`config.mk`:
```
export PLATFORM = asap7
export DESIGN_NAME = dma_desc_sequencer
export DESIGN_NICKNAME = d
export VERILOG_FILES = /design/src/rtl/dma_desc_sequencer.sv
export SDC_FILE = /design/constraint.sdc
export NUM_CORES = 2
export LEC_CHECK = 0
export BUFFER_PORTS_ARGS = -buffer_cell BUFx2_ASAP7_75t_R
export CAP_MARGIN = 20
export CORE_AREA = 1 1 49.1 68.4
export CORNER = BC
export CTS_BUF_LIST = BUFx8_ASAP7_75t_R
export CTS_CLUSTER_SIZE = 14
export DETAILED_ROUTE_END_ITERATION = 10
export DIE_AREA = 0 0 50.1 69.4
export GPL_TIMING_DRIVEN = 0
export PLACE_DENSITY_LB_ADDON = 0.12
export RECOVER_POWER = 50
export SETUP_SLACK_MARGIN = 15.0
export SLEW_MARGIN = 20
export SYNTH_ARGS = -nofsm -noshare
export SYNTH_HDL_FRONTEND = slang
export SYNTH_SLANG_ARGS = --single-unit
```
`constraint.sdc`:
```
# times in ps, capacitances in fF
create_clock -name clk -period 1640 [get_ports clk]
set_input_delay 0 -clock clk [delete_from_list [all_inputs] [get_ports clk]]
set_output_delay 0 -clock clk [all_outputs]
set_load 2 [all_outputs]
```
`src/rtl/dma_desc_sequencer.sv`:
```
`default_nettype none
// ============================================================================
// Module   : dma_desc_sequencer
// Brief    : Expands one tile transfer request into per-channel-plane DMA
//            descriptors, tracking read/write spatial positions across requests.
// Revision : 1.0
// ============================================================================
module dma_desc_sequencer #(
    parameter int ADDR_W = 32,
    parameter int DIM_W  = 10,
    parameter int TILE_W = 7,
    parameter int N_W    = 16
) (
    input  logic              clk,
    input  logic              rst_n,
    input  logic              start_i,
    input  logic [2:0]        stream_i,
    input  logic [1:0]        layer_type_i,
    input  logic [ADDR_W-1:0] base_i,
    input  logic [TILE_W-1:0] tile_D_i,
    input  logic [TILE_W-1:0] tile_K_i,
    input  logic [N_W-1:0]    tile_n_i,
    input  logic [DIM_W-1:0]  in_R_i,
    input  logic [DIM_W-1:0]  in_C_i,
    input  logic [DIM_W-1:0]  in_D_i,
    input  logic [DIM_W-1:0]  out_R_i,
    input  logic [DIM_W-1:0]  out_C_i,
    input  logic [DIM_W-1:0]  out_K_i,
    input  logic [TILE_W-1:0] d_idx_i,
    input  logic [TILE_W-1:0] k_idx_i,
    input  logic              pass_done_i,
    input  logic              desc_ready_i,
    input  logic              dma_done_i,
    output logic              desc_valid_o,
    output logic [ADDR_W-1:0] desc_addr_o,
    output logic [ADDR_W-1:0] desc_len_o,
    output logic              desc_write_o,
    output logic              busy_o,
    output logic              done_o,
    output logic              err_o
);

    localparam logic [2:0] c_st_filter = 3'd0;
    localparam logic [2:0] c_st_ifmap  = 3'd1;
    localparam logic [2:0] c_st_bias   = 3'd2;
    localparam logic [2:0] c_st_opsum  = 3'd3;
    localparam logic [2:0] c_st_ipsum  = 3'd4;
    localparam logic [2:0] c_st_ofmap  = 3'd5;
    localparam logic [1:0] c_ly_dw     = 2'd1;

    typedef enum logic [2:0] {
        S_IDLE  = 3'd0,
        S_CALC  = 3'd1,
        S_ISSUE = 3'd2,
        S_WAIT  = 3'd3,
        S_DONE  = 3'd4
    } state_t;

    state_t r_state, w_next_state;

    logic [2:0]        r_stream;
    logic [1:0]        r_layer;
    logic [ADDR_W-1:0] r_base;
    logic [TILE_W-1:0] r_tile_d, r_tile_k, r_d_idx, r_k_idx, r_ch;
    logic [N_W-1:0]    r_tile_n;
    logic [DIM_W-1:0]  r_in_r, r_in_c, r_in_d, r_out_r, r_out_c, r_out_k;
    logic [ADDR_W-1:0] r_rd_pos, r_wr_pos;
    logic              r_adv;
    logic              r_valid, r_write, r_done, r_err;
    logic [ADDR_W-1:0] r_addr, r_len;

    logic              w_is_in, w_is_fmap, w_use_rd, w_eb2, w_dw, w_is_write;
    logic [ADDR_W-1:0] w_rows, w_cols, w_tot_ch, w_tile_ch, w_idx;
    logic [ADDR_W-1:0] w_tile_d, w_tile_k, w_d_idx, w_k_idx, w_out_k;
    logic [ADDR_W-1:0] w_plane, w_ch_base, w_ch_left, w_n_ch, w_seg, w_pos, w_rem;
    logic [ADDR_W-1:0] w_fm_len, w_fm_off, w_off, w_len_el, w_addr, w_len_b;
    logic              w_empty, w_last, w_illegal, w_illegal_in;

    assign w_is_in    = (r_stream == c_st_ifmap);
    assign w_is_fmap  = w_is_in || (r_stream == c_st_opsum) || (r_stream == c_st_ipsum)
                        || (r_stream == c_st_ofmap);
    assign w_use_rd   = w_is_in || (r_stream == c_st_ipsum);
    assign w_eb2      = (r_stream == c_st_bias) || (r_stream == c_st_opsum)
                        || (r_stream == c_st_ipsum);
    assign w_is_write = (r_stream == c_st_opsum) || (r_stream == c_st_ofmap);
    assign w_dw       = (r_layer == c_ly_dw);

    assign w_rows    = ADDR_W'(w_is_in ? r_in_r : r_out_r);
    assign w_cols    = ADDR_W'(w_is_in ? r_in_c : r_out_c);
    assign w_tot_ch  = ADDR_W'(w_is_in ? r_in_d : r_out_k);
    assign w_tile_ch = ADDR_W'(w_is_in ? r_tile_d : r_tile_k);
    assign w_idx     = ADDR_W'(w_is_in ? r_d_idx : r_k_idx);
    assign w_tile_d  = ADDR_W'(r_tile_d);
    assign w_tile_k  = ADDR_W'(r_tile_k);
    assign w_d_idx   = ADDR_W'(r_d_idx);
    assign w_k_idx   = ADDR_W'(r_k_idx);
    assign w_out_k   = ADDR_W'(r_out_k);

    // Feature-map geometry: clamp the channel group and the segment at the map edges
    assign w_plane   = w_rows * w_cols;
    assign w_ch_base = w_idx * w_tile_ch;
    assign w_ch_left = w_tot_ch - w_ch_base;
    assign w_n_ch    = (w_ch_base >= w_tot_ch) ? '0
                     : ((w_tile_ch < w_ch_left) ? w_tile_ch : w_ch_left);
    assign w_seg     = w_dw ? ADDR_W'(r_tile_n) * w_cols : ADDR_W'(r_tile_n);
    assign w_pos     = w_use_rd ? r_rd_pos : r_wr_pos;
    assign w_rem     = w_plane - w_pos;
    assign w_fm_len  = (w_pos >= w_plane) ? '0 : ((w_seg < w_rem) ? w_seg : w_rem);
    assign w_fm_off  = (w_ch_base + ADDR_W'(r_ch)) * w_plane + w_pos;

    always_comb begin
        w_off    = '0;
        w_len_el = '0;
        case (r_stream)
            c_st_filter: begin
                if (w_dw) begin
                    w_off    = w_k_idx * w_tile_k * ADDR_W'(9);
                    w_len_el = w_tile_k * ADDR_W'(9);
                end else begin
                    w_off    = w_k_idx * w_tile_d * w_tile_k + w_d_idx * w_tile_d * w_out_k;
                    w_len_el = w_tile_d * w_tile_k;
                end
            end
            c_st_bias: begin
                w_off    = w_k_idx * w_tile_k;
                w_len_el = w_tile_k;
            end
            default: begin
                if (w_is_fmap) begin
                    w_off    = w_fm_off;
                    w_len_el = w_fm_len;
                end
            end
        endcase
    end

    assign w_empty      = (w_len_el == '0) || (w_is_fmap && (w_n_ch == '0));
    assign w_last       = !w_is_fmap || ((ADDR_W'(r_ch) + ADDR_W'(1)) >= w_n_ch);
    assign w_addr       = r_base + (w_eb2 ? (w_off << 1) : w_off);
    assign w_len_b      = w_eb2 ? (w_len_el << 1) : w_len_el;
    assign w_illegal    = (r_stream > c_st_ofmap) || (r_layer > c_ly_dw);
    assign w_illegal_in = (stream_i > c_st_ofmap) || (layer_type_i > c_ly_dw);

    always_ff @(posedge clk or negedge rst_n) begin
        if (!rst_n) r_state <= S_IDLE;
        else        r_state <= w_next_state;
    end

    always_comb begin
        w_next_state = r_state;
        case (r_state)
            S_IDLE:  if (start_i) w_next_state = w_illegal_in ? S_DONE : S_CALC;
            S_CALC:  w_next_state = w_empty ? S_DONE : S_ISSUE;
            S_ISSUE: if (r_valid && desc_ready_i) w_next_state = S_WAIT;
            S_WAIT:  if (dma_done_i) w_next_state = w_last ? S_DONE : S_CALC;
            S_DONE:  w_next_state = S_IDLE;
            default: w_next_state = S_IDLE;
        endcase
    end

    always_ff @(posedge clk or negedge rst_n) begin
        if (!rst_n) begin
            r_stream <= '0; r_layer  <= '0; r_base   <= '0;
            r_tile_d <= '0; r_tile_k <= '0; r_tile_n <= '0;
            r_in_r   <= '0; r_in_c   <= '0; r_in_d   <= '0;
            r_out_r  <= '0; r_out_c  <= '0; r_out_k  <= '0;
            r_d_idx  <= '0; r_k_idx  <= '0; r_ch     <= '0;
            r_adv    <= 1'b0;
            r_rd_pos <= '0; r_wr_pos <= '0;
            r_valid  <= 1'b0; r_write <= 1'b0;
            r_addr   <= '0; r_len    <= '0;
            r_done   <= 1'b0; r_err   <= 1'b0;
        end else begin
            if (r_state == S_IDLE && start_i) begin
                r_stream <= stream_i; r_layer  <= layer_type_i; r_base <= base_i;
                r_tile_d <= tile_D_i; r_tile_k <= tile_K_i;     r_tile_n <= tile_n_i;
                r_in_r   <= in_R_i;   r_in_c   <= in_C_i;       r_in_d <= in_D_i;
                r_out_r  <= out_R_i;  r_out_c  <= out_C_i;      r_out_k <= out_K_i;
                r_d_idx  <= d_idx_i;  r_k_idx  <= k_idx_i;
                r_ch     <= '0;
                r_adv    <= 1'b0;
            end
            if (r_state == S_WAIT && dma_done_i) begin
                if (w_last) r_adv <= w_is_fmap;
                else        r_ch  <= r_ch + TILE_W'(1);
            end
            if (r_state == S_CALC && !w_empty) begin
                r_addr  <= w_addr;
                r_len   <= w_len_b;
                r_write <= w_is_write;
            end
            // Valid rises one cycle into ISSUE and falls right after acceptance
            if (r_state == S_ISSUE) begin
                if (!r_valid)          r_valid <= 1'b1;
                else if (desc_ready_i) r_valid <= 1'b0;
            end
            r_done <= (r_state == S_DONE);
            r_err  <= (r_state == S_DONE) && w_illegal;
            if (pass_done_i) begin
                r_rd_pos <= '0;
                r_wr_pos <= '0;
            end else if (r_state == S_DONE && r_adv) begin
                if (w_use_rd) r_rd_pos <= r_rd_pos + w_seg;
                else          r_wr_pos <= r_wr_pos + w_seg;
            end
        end
    end

    assign desc_valid_o = r_valid;
    assign desc_addr_o  = r_addr;
    assign desc_len_o   = r_len;
    assign desc_write_o = r_write;
    assign busy_o       = (r_state != S_IDLE);
    assign done_o       = r_done;
    assign err_o        = r_err;

endmodule
`default_nettype wire
```
=== After elaboration in Yosys (flattened, before gate mapping) ===
Cells that the tools add are included.

* Logic and storage cells: 140
* Input bits: 147
* Register bits after elaboration: 284
* Output and inout bits: 69

* Order comparisons: 9
* Equal/unequal tests: 14
* Multiplexer cells: 40
* Reductions and logical operators: 30
* Multiply operators: 12
* $add $sub $neg: 10

{| class="wikitable"
|+ Operators with widths
! kind !! number
|-
| $mux W32 || 16
|-
| $pmux W32 S2 || 2
|-
| $mul A7 B7 Y14 || 5
|-
| $add A32 B26 Y32 || 2
|-
| $add A32 B32 Y32 || 2
|-
| $logic_not A32 Y1 || 2
|-
| $mux W7 || 5
|-
| $ge A32 B20 Y1 || 1
|-
| $ge A8 B32 Y1 || 1
|-
| $lt A26 B32 Y1 || 1
|-
| $lt A7 B32 Y1 || 1
|-
| $mul A15 B20 Y32 || 1
|-
| $mul A32 B4 Y32 const B || 1
|-
| $sub A20 B32 Y32 || 1
|-
| $mux W10 || 3
|-
| $mul A16 B10 Y26 || 1
|-
| $mux W26 || 1
|-
| $add A21 B24 Y25 || 1
|-
| $mul A14 B10 Y24 || 1
|-
| $mul A14 B7 Y21 || 1
|-
| $mul A10 B10 Y20 || 1
|-
| $mux W3 || 6
|-
| $add A14 B7 Y15 || 1
|-
| $sub A10 B14 Y15 || 1
|-
| 22 further kinds || 57
|}

=== Logic depth before layout (Yosys ltp) ===
* Depth in word-level cells: 13
* Gate-level depth with buffers: 72
* Depth with buffers taken out: 67

=== Worst setup path after synthesis ===
No wires, ideal clock.

* Kind: register -> register
* Start point: register r_stream[1]
* End point: register r_addr[31] (netlist: desc_addr_o[31])
* Path buffers: 9
* Path slack: -25.8 ps
* Library setup time: 14.8 ps
* Period minus slack after synthesis: 1665.8 ps
* Arrival time: 1651.0 ps
* Cell stages (with the launch flop): 70
* Path through: DFFASRHQNx1 -> BUFx6f -> BUFx2 -> BUFx2 -> AND3x1 -> BUFx2 -> BUFx2 -> BUFx2 -> AND2x2 -> AOI21x1 -> BUFx2 -> AND2x2 -> FAx1 -> INVx1 -> FAx1 -> XNOR2x2 -> XOR2x2 -> FAx1 -> [... 34 more ...] -> MAJx2 -> MAJx2 -> OA21x2 -> OA21x2 -> OAI22x1 -> FAx1 -> XNOR2x2 -> XNOR2x2 -> XNOR2x2 -> XNOR2x2 -> XNOR2x2 -> XNOR2x2 -> OA21x2 -> XNOR2x2 -> OA211x2 -> NAND2x1 -> OA211x2 -> OA211x2

* Longest elaborated chain between the ends: 13

{| class="wikitable"
|+ RTL lines
! element !! RTL line !! text
|-
| start: declaration || 61 || <nowiki>logic [2:0] r_stream;</nowiki>
|-
| start signal: assignment || 175 || <nowiki>r_stream <= stream_i; r_layer <= layer_type_i; r_base <= base_i;</nowiki>
|-
| branches (longest 13 deep; another with $mul A15 B20 Y32) || - ||
|-
| end signal: assignment || 188 || <nowiki>r_addr <= w_addr;</nowiki>
|-
| end: declaration || 70 || <nowiki>logic [ADDR_W-1:0] r_addr, r_len;</nowiki>
|}

Parallel ways; which one is timed is not known.
A chain may end at the register's enable or synchronous reset.

=== Final worst setup path ===
Ends and elaborated chain as after synthesis.

==> results_dict.tcl <==
set metrics [dict create \
    syn_inst 6904 \
    avgSynthCellArea_sq_um 0.116 \
    cp-startpoint "r_stream[1]$_DFFE_PN0P_" \
    layout.nets 9583 \
    cts_sinks 273 \
    hold_path_startpoint "desc_ready_i" \
    htreeDepth 2 \
    insertion_delay_ps 79 \
    gr-total-overflow 0 \
    hpwl_mm 24.7 \
    die_x_microns 50.1 \
    die_y_microns 69.4 \
    dr.pass1.iters 4 \
    cts_buffers 40 \
    async_flop_share 1.00 \
    wl_m3_mm 16.8 \
    synth_seq_cells 273 \
    min_period_ps 1638 \
    wl_m4_mm 1.60 \
    regArea_sq_um 103 \
    syn2layout_area_growth_pct 18.7 \
    wl_m2_mm 10.6 \
    drc_errors 0 \
    grt_max_degree 70 \
    worst_slew_pin_slew_ps 334 \
    globalplace.congestion 0.607 \
    multi_input_area_sq_um 611 \
    fmax_mhz 610 \
    grt_use_total 0.102 \
    cts_tree "built" \
    io_pins 216 \
    min_path_cells 7 \
    ys_types 55 \
    synthFlopType "DFFASRHQNx1" \
    hold_path.class "input port to register" \
    reg2reg_depth 71 \
    fin_crit_sh 0.999 \
    antenna_cells 0 \
    placed_cell_area_sq_um 850 \
    rsz0062_at_grt "true" \
    cpMostUsedCell "XNOR2x2" \
    cap_viol_max_count 0 \
    ys_top_cells_by_area "FAx1 (20%), DFFASRHQNx1 (13%), XNOR2x2 (9.7%), NOR2x1 (7.2%), INVx1 (7.2%)" \
    final_area_sq_um 953 \
    yosysTopAreaCell "FAx1" \
    ant_nets 0 \
    vias 65500 \
    root_buffer "BUFx8" \
    status "finished with violations" \
    fillers 15800 \
    synth.most_common_cell "INVx1" \
    slowest_delay_ps 52 \
    ys.warnings.count 1 \
    violations "max-slew violations" \
    crit_slowest_cell "FAx1" \
    drt-total-wl_mm 29.9 \
    core_area_sq_um 3230 \
    worstPathRequired_ps 1700 \
    syn_area_sq_um 803 \
    path_clk_slew_ps 13 \
    relSlewSlack -0.0450 \
    io_buffers 204 \
    place_ws_ps -236 \
    synth_commonest_cells "INVx1 (1313), FAx1 (785), NOR2x1 (662)" \
    yosysSeqAreaShare 0.129 \
    crit_fanout 10 \
    initial_utilization 0.249 \
    end_kind "register" \
    setup_viol 0 \
    drive_gt1_frac 0.439 \
    grt_pass1_vias 61900 \
    crit_arrival_ps 1698 \
    setup.worst_path.start_class "register" \
    timing.rr.start "r_stream[1]$_DFFE_PN0P_" \
    final-hold-violation-count 0 \
    grt_pass1_wl_mm 41.9 \
    path_class "register to register" \
    fp.dieArea_sq_um 3480 \
    rows 249 \
    fin_ws_ps 1.57 \
    finalClockSkew_ps 8.83 \
    finalMaxSlewViolations 38 \
    via_per_inst 7.04 \
    wire_per_inst_microns 3.21 \
    drt_iter0_drc 1252 \
    synth_top_area_share 0.200 \
    cts_max_path_buffers 3 \
]
-- final cells by class --
cell class	count	share of cell area
clock buffers	44	0.00807
multi-input cells	4902	0.641
plain buffers	410	0.0360
clock inverters	27	0.00225
inverters	1316	0.0605
well taps	623	0.0191
repair buffers	1424	0.112
tie cells	284	0.0130
flip-flops and latches	273	0.109
-- metal layers --
metal / vias up / global-route usage / share of wire
M1: 23000 / - / -
M2: 39500 / 0.209 / 0.36
M3: 2693 / 0.243 / 0.56
M4: 297 / 0.0168 / 0.054
M5: 0 / 0.0195 / 0.029
M6: 0 / 0 / 0
M7: - / 0 / 0
-- cells in the final DEF (no fill, tap or decap), drive strengths merged, types with 202 or more instances in the layout --
cell | Yosys | routed
BUF | 411 | 1878
AND2 | 450 | 450
OR3 | 202 | 202
AND3 | 226 | 226
OR2 | 229 | 229
AO21 | 389 | 389
FA | 785 | 785
DFFASRHQN | 273 | 273
INV | 1316 | 1341
XNOR2 | 493 | 493
MAJ | 217 | 217
NAND2 | 337 | 337
NOR2 | 663 | 663
TIEHI | 1 | 273
-- stage by stage --
stage | setup TNS (ps) | hold WS (ps) | cells | utilization
after detailed placement | -533 | 9.29 | 8017 | 0.263
after global routing | -46.6 | 12.2 | 9303 | 0.295
after floorplan | 0 | -16.9 | 7186 | -
after CTS | 0 | 0.0138 | 9294 | 0.295
after global placement | -499 | 9.94 | 8013 | 0.263
final | 0 | 18.1 | 9303 | 0.295
-- repair_timing --
action                                  in CTS  in global routing
endpoints found under the setup margin      10                  1
setup buffers                              122                  7
hold endpoints to repair                   308                  0
pin swaps                                  104                 28
hold buffers                              1083                  0
gates cloned                                 2                  0
resized for setup                           97                  8
-- worst max-delay path, delay by kind of cell, from the launching register on --
family	cells	cell delay [ps]
compound gates	17	353
xor+xnor	13	347
fa+ha+maj	13	367
buf+inv	16	257
flops	1	43
simple gates	12	214
-- registers in the layout, indices dropped and copies added (netlist names), 16 cells and up --
| signal | cells |
|---|---|
| desc_addr_o | 32 |
| desc_len_o | 21 |
| r_base | 32 |
| r_rd_pos | 32 |
| r_tile_n | 16 |
| r_wr_pos | 32 |
-- final timing paths --
| kind | endpoint | slack (ps) |
|---|---|---|
| min in group asynchronous | desc_addr_o[31]$_DFFE_PN0P_ | 21 |
| worst max-delay path | desc_addr_o[31]$_DFFE_PN0P_ | 2 |
| worst min register to register | desc_len_o[6]$_DFFE_PN0P_ | 39 |
| max in group asynchronous | r_rd_pos[21]$_DFFE_PN0P_ | 1150 |
| worst min-delay path | desc_valid_o$_DFFE_PN0P_ | 18 |
| worst max register to register | desc_addr_o[31]$_DFFE_PN0P_ | 2 |
-- kinds of logic (layout without fill, tap and decap cells) --
logic type,count (synthesis),after routing,share of synthesized area
flops,273,273,0.129
fa+ha+maj,1002,1002,0.235
xor+xnor,650,650,0.130
compound gates,1016,1016,0.147
other cells,2,284,0.000109
simple gates,2234,2234,0.248
buf+inv,1727,3221,0.111
Power is not shown: default switching activity piles up to over one toggle a cycle in this logic, so the estimate is an artifact.
